$ cat src/rtl/alu_command_queue_if.sv
// Host/controller-facing signal bundle for the ALU command queue.
interface alu_command_queue_if #(
  parameter int unsigned DEPTH = 8
);
  localparam int unsigned CW = $clog2(DEPTH) + 1;

  logic [11:0]   cmd_in;
  logic          cmd_valid;
  logic          cmd_ready;
  logic          flush;
  logic [11:0]   command;
  logic          run;
  logic          done;
  logic          busy;
  logic [CW-1:0] count;
  logic          timeout_err;

  // Host and controller side: drives commands, flush and done.
  modport master (
    output cmd_in, cmd_valid, flush, done,
    input  cmd_ready, command, run, busy, count, timeout_err
  );

  // Queue side.
  modport slave (
    input  cmd_in, cmd_valid, flush, done,
    output cmd_ready, command, run, busy, count, timeout_err
  );
endinterface

$ cat src/rtl/alu_command_queue.sv
// ALU command queue: FIFO of 12-bit commands issued one at a time to the
// controller with a run strobe, waiting for done, guarded by a watchdog.
module alu_command_queue #(
  parameter int unsigned DEPTH   = 8,
  parameter int unsigned TIMEOUT = 64
) (
  input logic            clk,
  input logic            rst_n,
  alu_command_queue_if.slave bus
);
  localparam int unsigned AW = $clog2(DEPTH);
  localparam int unsigned CW = AW + 1;
  localparam int unsigned TW = $clog2(TIMEOUT);

  localparam logic [1:0] IDLE  = 2'd0;
  localparam logic [1:0] ISSUE = 2'd1;
  localparam logic [1:0] WAIT  = 2'd2;

  logic [1:0]    state_q, state_d;
  logic [TW-1:0] timer_q, timer_d;
  logic [AW-1:0] wr_q, wr_d, rd_q, rd_d;
  logic [CW-1:0] count_q, count_d;
  logic          err_q, err_d, err_set;
  logic          ready_q, run_q, busy_q;
  logic [11:0]   command_q;
  logic [11:0]   mem [DEPTH];
  logic          push, pop;

  // Flush discards any push in the same cycle; a full queue never accepts.
  assign push = bus.cmd_valid && (count_q != CW'(DEPTH)) && !bus.flush;

  // Next-state logic: pop on leaving IDLE, watchdog while waiting for done.
  always_comb begin
    state_d = state_q;
    timer_d = timer_q;
    pop     = 1'b0;
    err_set = 1'b0;
    case (state_q)
      IDLE: begin
        if (count_q != '0) begin
          pop     = 1'b1;
          state_d = ISSUE;
        end
      end
      ISSUE: begin
        timer_d = '0;
        state_d = WAIT;
      end
      WAIT: begin
        if (bus.done) begin
          state_d = IDLE;
        end else if (timer_q == TW'(TIMEOUT - 1)) begin
          err_set = 1'b1;
          state_d = IDLE;
        end else begin
          timer_d = timer_q + TW'(1);
        end
      end
      default: state_d = IDLE;
    endcase
  end

  // FIFO bookkeeping; flush overrides push, pop and the sticky error.
  always_comb begin
    wr_d    = wr_q;
    rd_d    = rd_q;
    count_d = count_q;
    err_d   = err_q | err_set;
    if (push) wr_d = wr_q + AW'(1);
    if (pop)  rd_d = rd_q + AW'(1);
    case ({push, pop})
      2'b10:   count_d = count_q + CW'(1);
      2'b01:   count_d = count_q - CW'(1);
      default: count_d = count_q;
    endcase
    if (bus.flush) begin
      wr_d    = '0;
      rd_d    = '0;
      count_d = '0;
      err_d   = 1'b0;
    end
  end

  // FSM state and watchdog timer.
  always_ff @(posedge clk or negedge rst_n) begin
    if (!rst_n) begin
      state_q <= IDLE;
      timer_q <= '0;
    end else begin
      state_q <= state_d;
      timer_q <= timer_d;
    end
  end

  // Pointers, occupancy and registered outputs.
  always_ff @(posedge clk or negedge rst_n) begin
    if (!rst_n) begin
      wr_q      <= '0;
      rd_q      <= '0;
      count_q   <= '0;
      err_q     <= 1'b0;
      ready_q   <= 1'b1;
      run_q     <= 1'b0;
      busy_q    <= 1'b0;
      command_q <= '0;
    end else begin
      wr_q    <= wr_d;
      rd_q    <= rd_d;
      count_q <= count_d;
      err_q   <= err_d;
      ready_q <= (count_d != CW'(DEPTH));
      run_q   <= (state_d == ISSUE);
      busy_q  <= (state_d != IDLE);
      if (pop) command_q <= mem[rd_q];
    end
  end

  // Storage array; no reset needed since reads are gated by count.
  always_ff @(posedge clk) begin
    if (push) mem[wr_q] <= bus.cmd_in;
  end

  assign bus.cmd_ready   = ready_q;
  assign bus.count       = count_q;
  assign bus.timeout_err = err_q;
  assign bus.run         = run_q;
  assign bus.busy        = busy_q;
  assign bus.command     = command_q;
endmodule

$ cat src/flat_wrapper.sv
// flat-port wrapper written by rule: the top's interface ports become plain ports
module alu_command_queue_flat 
#(
  parameter int unsigned DEPTH   = 8,
  parameter int unsigned TIMEOUT = 64
)
  (clk, rst_n, bus_cmd_in, bus_cmd_valid, bus_flush, bus_done, bus_cmd_ready, bus_command, bus_run, bus_busy, bus_count, bus_timeout_err);
  alu_command_queue_if #(.DEPTH(DEPTH)) bus_i ();
  input logic clk;
  input logic rst_n;
  input wire logic [$bits(bus_i.cmd_in)-1:0] bus_cmd_in;
  input wire logic [$bits(bus_i.cmd_valid)-1:0] bus_cmd_valid;
  input wire logic [$bits(bus_i.flush)-1:0] bus_flush;
  input wire logic [$bits(bus_i.done)-1:0] bus_done;
  output wire logic [$bits(bus_i.cmd_ready)-1:0] bus_cmd_ready;
  output wire logic [$bits(bus_i.command)-1:0] bus_command;
  output wire logic [$bits(bus_i.run)-1:0] bus_run;
  output wire logic [$bits(bus_i.busy)-1:0] bus_busy;
  output wire logic [$bits(bus_i.count)-1:0] bus_count;
  output wire logic [$bits(bus_i.timeout_err)-1:0] bus_timeout_err;
  assign bus_i.cmd_in = bus_cmd_in;
  assign bus_i.cmd_valid = bus_cmd_valid;
  assign bus_i.flush = bus_flush;
  assign bus_i.done = bus_done;
  assign bus_cmd_ready = bus_i.cmd_ready;
  assign bus_command = bus_i.command;
  assign bus_run = bus_i.run;
  assign bus_busy = bus_i.busy;
  assign bus_count = bus_i.count;
  assign bus_timeout_err = bus_i.timeout_err;
  alu_command_queue #(.DEPTH(DEPTH), .TIMEOUT(TIMEOUT)) u_core (.clk(clk), .rst_n(rst_n), .bus(bus_i));
endmodule
$ cat config.mk
export PLATFORM = asap7
export DESIGN_NAME = alu_command_queue_flat
export DESIGN_NICKNAME = d
export VERILOG_FILES = /design/src/rtl/alu_command_queue_if.sv /design/src/rtl/alu_command_queue.sv /design/src/flat_wrapper.sv
export SDC_FILE = /design/constraint.sdc
export NUM_CORES = 1
export LEC_CHECK = 0
export ABC_AREA = 1
export BUFFER_PORTS_ARGS = -buffer_cell BUFx2_ASAP7_75t_R
export CORE_MARGIN = 3
export CORE_UTILIZATION = 55
export CORNER = TC
export DETAILED_ROUTE_END_ITERATION = 7
export GPL_TIMING_DRIVEN = 0
export PLACE_DENSITY_LB_ADDON = 0.2
export SLEW_MARGIN = 20
export SYNTH_ARGS = -nofsm -noshare
export SYNTH_HDL_FRONTEND = slang
export SYNTH_SLANG_ARGS = --single-unit
$ cat constraint.sdc
# times in ps, capacitances in fF
create_clock -name clk -period 320 [get_ports clk]
set_input_delay 64 -clock clk [delete_from_list [all_inputs] [get_ports clk]]
set_output_delay 64 -clock clk [all_outputs]
set_load 3 [all_outputs]
* Yosys cells after proc, flatten, opt, wreduce, memory -nomap -nowiden *
Memories as Yosys holds them, arrays and structs flattened. A register that Yosys moved wholly into a read port is not among the register bits.
Cells that the tools add are included.

storage, ports and cells
  flip-flop bits (word level) = 22
  logic and storage cells = 58
  memories = 1
  memory bits (writable) = 96
  latch bits = 0
  memory bits (read-only) = 0

memory list
  name        depth  bits a word  rd ports  clocked after Yosys merged registers in  wr ports  line                     text
  u_core.mem  8      12           1         1                                        1         alu_command_queue.sv:26  logic [11:0] mem [DEPTH];

operators by class
  shift operators = 0
  reductions and logical operators = 11
  bitwise gates (word level) = 1
  multiply operators = 0
  order comparisons = 0
  divide/modulo/power cells = 0
  multiplexer cells = 21
  equality and inequality tests = 10
  $add $sub $neg = 5

operator list
  operator             number
  $mux 3               4
  $mux 6               2
  $pmux 6 s2           1
  $mux 1               8
  $ne 4x4->1 const B   2
  $pmux 4 s2           1
  $reduce_bool 2->1    4
  $add 3x1->3 const B  2
  $add 6x1->6 const B  1
  $eq 2x1->1 const B   3
  $eq 6x6->1 const B   1
  $mux 2               3
  $pmux 2 s3           1
  $add 4x1->4 const B  1
  $eq 2x2->1 const B   2
  $mux 4               1
  $ne 2x2->1 const B   2
  $reduce_bool 4->1    1
  $sub 4x1->4 const B  1
  $reduce_and 3->1     1
  $logic_and 1x1->1    2
  $logic_not 1->1      2
  $logic_not 2->1      1
  $or 1x1->1           1

* Depth between registers and ports, before layout *
Gate-level depths: netlist (run 1).

  depth in word-level cells = 7
  depth in mapped cells = 13

* Worst setup path before layout (run 1) *
No wires, ideal clock.

  path type = reg2reg
  start = register u_core.count_q[2], in the netlist u_core.bus.count[2]
  end = register u_core.ready_q, in the netlist u_core.bus.cmd_ready
  data required time = 297.3 ps
  setup slack = -26.5 ps
  arrival time = 323.8 ps
  path buffers = 1
  setup time = 22.7 ps
  cell stages (with the launch flop) = 14
  path through = DFFASRHQNx1 > NAND2x1 > INVx1 > AOI21x1 > BUFx3 > NAND2x2 > FAx1 > INVx1 > OAI21x1 > NAND2x1 > AND2x2 > NOR2x1 > NOR2x1 > NAND2x1

between the ends
  word-level cells in the longest chain between the ends = 7

RTL lines
  what                                             line                                              text
  from (decl)                                      alu_command_queue.sv:22                           logic [CW-1:0] count_q, count_d;
  from (signal assigned)                           alu_command_queue.sv:109                          count_q <= count_d;
  $reduce_bool 4->1 or $ne 4x4->1 (tied branches)  alu_command_queue.sv:40, alu_command_queue.sv:30
  $mux 1 or $logic_and 1x1->1 (tied branches)      alu_command_queue.sv:40, alu_command_queue.sv:30
  $mux 1 or $logic_and 1x1->1 (tied branches)      alu_command_queue.sv:38, alu_command_queue.sv:30
  $eq 2x1->1 or $eq 2x2->1 (tied branches)         alu_command_queue.sv:71                           case ({push, pop})
  $pmux 4 s2 (*)                                   alu_command_queue.sv:71
  $mux 4 (*)                                       alu_command_queue.sv:76                           if (bus.flush) begin
  named net u_core.count_d[2]                      alu_command_queue.sv:22
  $ne 4x4->1 (*)                                   alu_command_queue.sv:111                          ready_q <= (count_d != CW'(DEPTH));
  to (signal assigned)                             alu_command_queue.sv:111
  to (decl)                                        alu_command_queue.sv:24                           logic ready_q, run_q, busy_q;

The timed path passes the listed nets; every way through them passes the cells marked *.
A chain may end at the register's enable or synchronous reset.

* Worst setup path after layout (run 1) *
  start = register u_core.count_q[2], in the netlist u_core.bus.count[2]
  end = memory u_core.mem[5][9]

between the ends
  word-level cells in the longest chain between the ends = 5

RTL lines
  what                             line                      text
  $ne 4x4->1                       alu_command_queue.sv:30   assign push = bus.cmd_valid && (count_q != CW'(DEPTH)) && !bus.flush;
  $logic_and 1x1->1 (2 in series)  alu_command_queue.sv:30
  $mux 1                           alu_command_queue.sv:120  if (push) mem[wr_q] <= bus.cmd_in;
  $mux 1 (implied by the code)     alu_command_queue.sv:120
  to (decl)                        alu_command_queue.sv:26

No other way between the ends.

==> flow_summary_export.csv, run 1 <==
group,metric,value,unit
power_and_ir_drop,p_leak,93.7,nW
sta,period_share,0.980,
place,place_congestion,0.585,
outcome,status,"completed",
logic_synthesis,yosysSeqAreaShare,0.471,
power_and_ir_drop,p_per_area,21800,nW/um^2
die,chipHeight,18.5,um
setup_path,r2r_end,"u_core.mem[5][9]",
setup_path,worstPathArrival,391,ps
logic_synthesis,synth_most_common_cell,"AO21x1",
cts,max-clock-path-buffers,2,
sta,fin_crit,314,ps
drt,wl,1.90,mm
power_and_ir_drop,p_int,1.50,mW
place,dp.final_hpwl,1.34,mm
logic_synthesis,syn_area_per_cell,0.137,um^2
sta,hold_viol,0,
setup_path,r2r_start,"u_core.bus.count[2]",
flow_run,maxCapViolCount,0,
global_routing,grt_pass1_vias,5477,
power_and_ir_drop,netSwitchingPower,0.718,mW
setup_path,rr_worst_depth,11,
logic_synthesis,synth_top_cell_by_area,"DFFHQNx1",
sta,fmax,3.19,GHz
drt,ant_nets,0,
setup_path,crit_start,"u_core.bus.count[2]",
die,ios,37,
drt,wl_m2,711,um
die,dieArea,343,um^2
setup_path,endpoint,"u_core.mem[5][9]",
sta,maxSlewHeadroom,0.513,
power_and_ir_drop,switching_share,0.323,
logic_synthesis,ys_types,29,
logic_synthesis,synth_top_area_share,0.325,
cts,cts_tree,"built",
die,num_rows,45,
drt,wire_per_inst,2.25,um
finish,fin_cells,843,
min_path,min_path_type,"primary input to asynchronous set/reset pin",
sta,rsz0062_at_grt,"yes",
sta,setup_viol,0,
setup_path,path_max_fanout,10,
logic_synthesis,async_reset_ff_frac,0.256,
drt,drtPass1Iterations,4,
drt,wl_m3,899,um
finish,drive_gt1_frac,0.288,
logic_synthesis,yosys.area_share.simple,0.191,
finish,fillers,773,
finish,nNetsFinal,758,
cts,cts_root_buffer,"BUFx4",
die,die_w,18.5,um
drt,vias,5993,
cts,cts.sinks,129,
logic_synthesis,ys_ff_latch,129,
finish,area.growth.synth_to_final,18.6,%
cts,hold_buffers,0,
power_and_ir_drop,p_total,2.22,mW
power_and_ir_drop,pwr-share-seq,0.362,
drt,routed-wl-m4,223,um
place,io_buffers,36,
logic_synthesis,ys.warnings.count,1,
logic_synthesis,synth-compound-area-share,0.262,
global_routing,grt_max_degree,34,
sta,drv_slew,0,
setup_path,path_class,"flop to flop",
die,coreArea,152,um^2
setup_path,crit_path_end_kind,"flop",
global_routing,grt_overflow,0,
finish,final_area,102,um^2
cts,clk_pin_slew_worst_paths,14,ps
sta,worstMarginPinSlew,156,ps
setup_path,critPathRequiredTime,397,ps
setup_path,reg2reg_slack,6,ps
sta,whs,3.71,ps
power_and_ir_drop,power_frac_clock,0.259,
drt,via_per_inst,7.11,
logic_synthesis,synthXorXnorAreaFrac,0.00186,
logic_synthesis,ys_top_cells_by_area,"DFFHQNx1, DFFASRHQNx1, AO21x1",
finish,n_antenna_cell,0,
global_routing,grt_pass1_wl,2.91,mm
logic_synthesis,synth_comb_area_leader,"compound AO/OA/AOI/OAI gates",
cts,numCtsBuffers,17,
setup_path,startpoint_type,"flop",
logic_synthesis,syn_inst,629,
global_routing,track_usage,0.0664,
place,place_area,92.8,um^2
drt,drc,0,
power_and_ir_drop,ir_drop,6.41,mV
drt,drt_iter0_drc,115,
logic_synthesis,synth_common_cells,"AO21x1, NOR2x1, DFFHQNx1",
place,numPlacedInstances,787,
power_and_ir_drop,comb_power_share,0.378,
logic_synthesis,syn_area,86.1,um^2
cts,clock_latency,87,ps
logic_synthesis,synth_fa_ha_area_frac,0.00237,
die,initial_core_util,0.568,
cts,ctsHtreeMaxLevel,4,
sta,finalClockSkew,8.58,ps
logic_synthesis,synth_flop_cell,"DFFHQNx1",
state kept, by name (all words and copies together) (netlist names):
| name | cells |
|---|---|
| u_core.bus.busy | 1 |
| u_core.bus.cmd_ready | 1 |
| u_core.bus.command | 12 |
| u_core.bus.count | 4 |
| u_core.bus.timeout_err | 1 |
| u_core.mem | 96 |
| u_core.rd_q | 3 |
| u_core.state_q | 2 |
| u_core.timer_q | 6 |
| u_core.wr_q | 3 |
cell usage in the layout, fill, tap and decap left out, drive strengths merged, types with 8 or more instances in the layout:
master / n
DFFHQN: 96
NOR2: 112
AND4: 8
OAI21: 11
BUF: 130
OR3: 16
AOI21: 8
NAND2: 22
OAI22: 12
AND3: 15
TIEHI: 33
AO21: 163
DFFASRHQN: 33
OA21: 33
INV: 45
worst min-delay path by stage:
| stage | start | endpoint | slack (ps) | cells past startpoint |
|---|---|---|---|---|
| floorplan | rst_n | u_core.bus.cmd_ready | 37 | 0 |
| global placement | u_core.bus.command[9] | u_core.bus.command[9] | 58 | 1 |
| detailed placement | u_core.bus.command[0] | u_core.bus.command[0] | 58 | 1 |
| CTS | rst_n | u_core.bus.count[3] | 6 | 1 |
| global route | rst_n | u_core.bus.count[3] | 1 | 1 |
| finish | rst_n | u_core.bus.count[3] | 4 | 1 |
metal layers:
layer | up-vias | share of wire | track usage
M1 | 2299 | - | -
M2 | 3290 | 0.38 | 0.150
M3 | 359 | 0.47 | 0.128
M4 | 45 | 0.12 | 0.0255
M5 | 0 | 0.033 | 0.0201
M6 | 0 | 0 | 0
M7 | - | 0 | 0
worst max-delay path, cell delays in order, from the launching register on:
cell	delay, ps
DFFASRHQNx1	67
BUFx3	27
BUFx6f	18
NAND2x2	10
OAI21x1	17
BUFx6f	25
NOR2x2	16
AND3x1	33
BUFx6f	23
BUFx6f	23
NOR2x1	13
AO21x1	24
final cells by class:
class                   instances  area (um^2)  share of cell area
flip-flops and latches        129         40.5               0.397
tie cells                      33         1.44              0.0141
multi-input cells             416         39.6               0.388
clock inverters                 3        0.248             0.00243
repair buffers                 60         4.91              0.0481
well taps                      90         2.62              0.0257
clock buffers                  29         5.90              0.0579
inverters                      42         1.94              0.0190
plain buffers                  41         4.84              0.0474
power groups by stage:
| stage | clock network, mW | logic (mW) | registers, mW |
|---|---|---|---|
| final | 0.576 | 0.841 | 0.805 |
| after global routing | 0.595 | 0.877 | 0.813 |
| after CTS | 0.580 | 0.822 | 0.804 |
| after detailed placement | 0 | 0.774 | 0.827 |
| after global placement | 0 | 0.768 | 0.824 |
| after floorplan | 0 | 0.650 | 0.814 |
cells by family after synthesis:
| logic type | after synthesis |
|---|---|
| AO/OA/AOI/OAI | 232 |
| XOR/XNOR | 1 |
| adder cells (fa/ha/maj) | 1 |
| buffers and inverters | 83 |
| flip-flops | 129 |
| other | 1 |
| AND/OR/NAND/NOR | 182 |
metrics by stage:
| step | utilization | worst slack [ps] | TNS, ps |
|---|---|---|---|
| after floorplan | - | -23.4 | -28.5 |
| after global placement | 0.612 | -42.3 | -75.7 |
| after detailed placement | 0.612 | -46.6 | -118 |
| after CTS | 0.663 | 2.04 | 0 |
| after global routing | 0.673 | -2.80 | -10.9 |
| final | 0.673 | 6.49 | 0 |
what timing repair did:
action	CTS	global route
gates resized for setup	0	17
setup endpoints to repair	22	86
setup buffers	17	7
pin swaps	4	8
No activity file was read; power rests on OpenSTA's default activity.
==> inputs of run 2 (changes only) <==
--- a/config.mk
+++ b/config.mk
@@ -12,6 +12,7 @@
 export CORNER = TC
 export DETAILED_ROUTE_END_ITERATION = 7
 export GPL_TIMING_DRIVEN = 0
+export HOLD_SLACK_MARGIN = 12.0
 export PLACE_DENSITY_LB_ADDON = 0.2
 export SLEW_MARGIN = 20
 export SYNTH_ARGS = -nofsm -noshare
==> run 2 against run 1 <==
Against the previous run: setup slack lost 0.18 ps; sequential power about the same; register-to-register slack is essentially flat; critical path depth stayed put; via count grew 0.72%; worst hold slack gained 12 ps.
==> flow_summary_export.csv, run 2 (synthesis results as in run 1) <==
group,metric,value,unit
outcome,status,"completed",
place,io_buffers,36,
finish,largest_reg_flops,96,
die,die_w,18.5,um
power_and_ir_drop,p_per_area,21600,nW/um^2
place,numPlacedInstances,787,
sta,setup_viol,0,
min_path,min_path_type,"primary input to flop",
cts,numCtsBuffers,17,
sta,fmax,3.19,GHz
die,coreArea,152,um^2
drt,drc,0,
setup_path,worstPathArrival,382,ps
cts,ctsHtreeMaxLevel,4,
die,chipHeight,18.5,um
cts,max-clock-path-buffers,2,
sta,maxSlewHeadroom,0.517,
die,dieArea,343,um^2
place,place_area,92.8,um^2
finish,regMostFlops,"u_core.mem",
cts,clk_pin_slew_worst_paths,15,ps
flow_run,maxCapViolCount,0,
drt,wl,1.90,mm
place,dp.final_hpwl,1.34,mm
sta,worst_slack,6.31,ps
drt,drtPass1Iterations,4,
global_routing,track_usage,0.0665,
finish,mostFrequentLayoutCells,"AO21x1, NOR2x1, DFFHQNx1",
power_and_ir_drop,p_leak,94.4,nW
finish,layout_commonest_cell,"AO21x1",
sta,rsz0062_at_grt,"yes",
drt,drt_iter0_drc,118,
sta,finalClockSkew,8.29,ps
global_routing,grt_pass1_vias,5480,
setup_path,slowest_delay,65,ps
setup_path,crit_buf_inv,4,
place,place_congestion,0.585,
power_and_ir_drop,ir_drop,6.40,mV
cts,cts_root_buffer,"BUFx4",
die,initial_core_util,0.568,
sta,whs,15.7,ps
sta,period_share,0.980,
finish,final_area,103,um^2
place,preCtsSetupSlack,-46.6,ps
sta,fin_crit,314,ps
sta,drv_slew,0,
global_routing,grt_pass1_wl,2.91,mm
drt,ant_nets,0,
setup_path,crit_path_end_kind,"flop",
finish,fin_cells,852,
sta,hold_viol,0,
setup_path,crit_chain,"BUFx3 > BUFx6f > NAND2x2 > OAI21x1 > BUFx6f > NOR2x2 > NAND2x2 > NOR2x2 > BUFx12f > NOR2x1 > AO21x2",
sta,tns,0,ps
setup_path,path_class,"flop to flop",
cts,clock_latency,86,ps
setup_path,critPathRequiredTime,388,ps
drt,vias,6036,
power_and_ir_drop,p_total,2.22,mW
global_routing,grt_max_degree,34,
global_routing,grt_overflow,0,
drt,via_per_inst,7.08,
setup_path,path_max_fanout,10,
finish,post-route-util,0.678,
finish,nNetsFinal,767,
setup_path,startpoint_type,"flop",
cts,cts.sinks,129,
setup_path,cp_top_family,"buffers and inverters",
sta,worstMarginPinSlew,155,ps
finish,drive_gt1_frac,0.297,
drt,wire_per_inst,2.23,um
setup_path,crit_slowest_cell,"DFFASRHQNx1",
cts,cts_tree,"built",
finish,area.growth.synth_to_final,19.3,%
die,ios,37,
die,num_rows,45,
finish,n_antenna_cell,0,
-- run 2: per-layer routing --
metal	track usage	vias to the layer above	wire length (um)
M2	0.150	3302	714
M6	0	0	0
M5	0.0201	0	61
M3	0.128	370	908
M4	0.0252	47	219
M1	-	2317	-
M7	0	-	0
-- run 2: final timing paths --
| check | from | to | slack (ps) | cells after the start |
|---|---|---|---|---|
| hold / removal | bus_cmd_in[4] | u_core.mem[4][4] | 16 | 2 |
| hold reg to reg | u_core.bus.command[0] | u_core.bus.command[0] | 58 | 1 |
| setup reg to reg | u_core.bus.count[2] | u_core.mem[7][7] | 6 | 11 |
| max in group asynchronous | rst_n | u_core.bus.cmd_ready | 230 | 2 |
| setup / recovery | u_core.bus.count[2] | u_core.mem[7][7] | 6 | 11 |
| min in group asynchronous | rst_n | u_core.bus.count[3] | 19 | 2 |
-- run 2: power by group --
part           internal [mW]  total, mW  switching (mW)
clock                  0.383      0.576           0.193
sequential             0.704      0.805           0.101
combinational          0.418      0.841           0.424
-- run 2: layout make-up --
| type | count | area (um^2) |
|---|---|---|
| fillers | 772 | 48.8 |
| plain buffers | 41 | 4.84 |
| repair buffers | 69 | 5.57 |
| flip-flops and latches | 129 | 40.5 |
| clock buffers | 29 | 5.90 |
| inverters | 42 | 1.94 |
| multi-input cells | 416 | 39.6 |
| well taps | 90 | 2.62 |
| clock inverters | 3 | 0.248 |
| tie cells | 33 | 1.44 |
-- run 2: worst reg2reg max path, stage by stage, from the launching register on --
cell and delay [ps]:
DFFASRHQNx1 65, BUFx3 25, BUFx6f 17, NAND2x2 9, OAI21x1 22, BUFx6f 26
NOR2x2 16, NAND2x2 26, NOR2x2 27, BUFx12f 29, NOR2x1 16, AO21x2 18
-- run 2: repair_timing --
item	4_1_cts	5_1_grt
setup endpoints to repair	22	86
endpoints found under the hold margin	30	29
setup buffers	17	7
pin swaps	4	8
hold buffers	1	8
gates resized for setup	0	17
==> inputs of run 3 (changes only) <==
--- a/config.mk
+++ b/config.mk
@@ -7,8 +7,7 @@
 export LEC_CHECK = 0
 export ABC_AREA = 1
 export BUFFER_PORTS_ARGS = -buffer_cell BUFx2_ASAP7_75t_R
-export CORE_MARGIN = 3
-export CORE_UTILIZATION = 55
+export CORE_UTILIZATION = 30
 export CORNER = TC
 export DETAILED_ROUTE_END_ITERATION = 7
 export GPL_TIMING_DRIVEN = 0
==> run 3 against run 2 <==
Against the previous run: sequential power about the same; clock skew fell by 2.2 ps; non-clock buffer count shrank 8; clock-buffer cell count fell by 8; via count shrank 2.6%; setup slack better by 4.1 ps.
==> flow_summary_export.csv, run 3 (synthesis results as in run 1) <==
group,metric,value,unit
power_and_ir_drop,ir_drop,5.18,mV
drt,via_per_inst,6.70,
sta,drv_slew,0,
drt,ant_nets,0,
power_and_ir_drop,p_per_area,21300,nW/um^2
sta,worst_slack,10.4,ps
cts,cts_root_buffer,"BUFx4",
sta,setup_viol,0,
die,chipHeight,18.9,um
setup_path,critPathRequiredTime,390,ps
setup_path,crit_chain,"BUFx3 > INVx5 > NAND2x2 > OAI21x1 > BUFx3 > NOR2x2 > NAND2x2 > NOR2x2 > BUFx12f > NOR2x1 > AO21x2",
place,preCtsSetupSlack,-45.8,ps
place,place_congestion,0.550,
drt,drc,0,
cts,ctsHtreeMaxLevel,4,
setup_path,worstPathArrival,380,ps
sta,tns,0,ps
finish,nNetsFinal,759,
drt,drt_iter0_drc,152,
global_routing,track_usage,0.0672,
setup_path,reg2reg_slack,10,ps
sta,hold_viol,0,
die,die_w,18.9,um
die,num_rows,62,
finish,area.growth.synth_to_final,19.9,%
power_and_ir_drop,p_leak,90.6,nW
setup_path,rr_worst_depth,11,
finish,fin_cells,878,
sta,fin_crit,310,ps
setup_path,path_class,"flop to flop",
setup_path,endpoint,"u_core.mem[7][8]",
min_path,min_path_type,"primary input to flop",
setup_path,crit_slowest_cell,"DFFASRHQNx1",
drt,drtPass1Iterations,4,
cts,cts_tree,"built",
sta,maxSlewHeadroom,0.498,
setup_path,slowest_delay,65,ps
sta,worstMarginPinSlew,161,ps
sta,fmax,3.23,GHz
setup_path,crit_start,"u_core.bus.count[3]",
finish,drive_gt1_frac,0.285,
flow_run,maxCapViolCount,0,
place,io_buffers,36,
setup_path,crit_path_end_kind,"flop",
cts,clk_pin_slew_worst_paths,17,ps
finish,regMostFlops,"u_core.mem",
global_routing,grt_max_degree,34,
power_and_ir_drop,p_total,2.20,mW
place,place_area,93.8,um^2
finish,post-route-util,0.365,
die,initial_core_util,0.304,
finish,n_antenna_cell,0,
setup_path,r2r_end,"u_core.mem[7][8]",
cts,cts.sinks,129,
cts,numCtsBuffers,17,
drt,wl,1.94,mm
setup_path,startpoint_type,"flop",
cts,max-clock-path-buffers,2,
drt,wire_per_inst,2.20,um
die,ios,37,
global_routing,grt_pass1_wl,3.00,mm
finish,layout_commonest_cell,"AO21x1",
die,coreArea,283,um^2
global_routing,grt_pass1_vias,5395,
setup_path,path_max_fanout,10,
finish,mostFrequentLayoutCells,"AO21x1, NOR2x1, DFFHQNx1",
die,dieArea,359,um^2
sta,period_share,0.968,
place,numPlacedInstances,821,
sta,finalClockSkew,6.07,ps
setup_path,r2r_start,"u_core.bus.count[3]",
cts,clock_latency,85,ps
finish,final_area,103,um^2
finish,largest_reg_flops,96,
cts,cts.repair.resized,0,
sta,whs,15.5,ps
outcome,status,"completed",
place,dp.final_hpwl,1.39,mm
drt,vias,5879,
global_routing,grt_overflow,0,
[run 3: cell types whose count changed in the layout (fill, tap and decap cells not counted), sizes merged]
cell,delta
BUF,-16
INV,+2
CKINVDC,+6
[run 3: how the worst min path moves through the flow]
stage	slack [ps]	to	start	cells after the start
floorplan	37	u_core.bus.cmd_ready	rst_n	0
global placement	58	u_core.bus.command[9]	u_core.bus.command[9]	1
detailed placement	58	u_core.bus.command[8]	u_core.bus.command[8]	1
CTS	12	u_core.mem[4][5]	bus_cmd_in[5]	2
global route	12	u_core.mem[5][10]	bus_cmd_in[10]	2
finish	16	u_core.mem[4][10]	bus_cmd_in[10]	2
[run 3: worst max-delay path, delay by kind of cell (launching register included)]
kind | cells | cell delay, ps
buffers and inverters | 4 | 98
AO/OA/AOI/OAI | 2 | 37
AND/OR/NAND/NOR | 5 | 88
flip-flops | 1 | 65
[run 3: power by group]
part / total (mW) / internal (mW) / switching (mW)
Clock: 0.581 / 0.347 / 0.234
Sequential: 0.806 / 0.702 / 0.103
Combinational: 0.813 / 0.401 / 0.412
Total: 2.20 / 1.45 / 0.749
[run 3: layout make-up]
type,count,area [um^2]
Fill cell,1316,180
Sequential cell,129,40.5
Multi-Input combinational cell,416,39.4
Clock buffer,21,4.88
Timing Repair Buffer,61,4.68
Buffer,41,4.32
Tap cell,124,3.62
Clock inverter,11,2.45
Inverter,42,1.92
Tie cell,33,1.44
[run 3: metal layers]
metal | part of all wire | routed length, um | GRT usage
M2 | 0.45 | 875 | 0.168
M3 | 0.47 | 901 | 0.126
M4 | 0.070 | 135 | 0.0218
M5 | 0.011 | 22 | 0.0134
M6 | 0 | 0 | 0
M7 | 0 | 0 | 0
[run 3: timing repair]
action	in CTS	in global routing
setup endpoints to repair	31	29
hold endpoints to repair	22	19
setup buffers	10	6
hold buffers	1	8
pin swaps	7	2
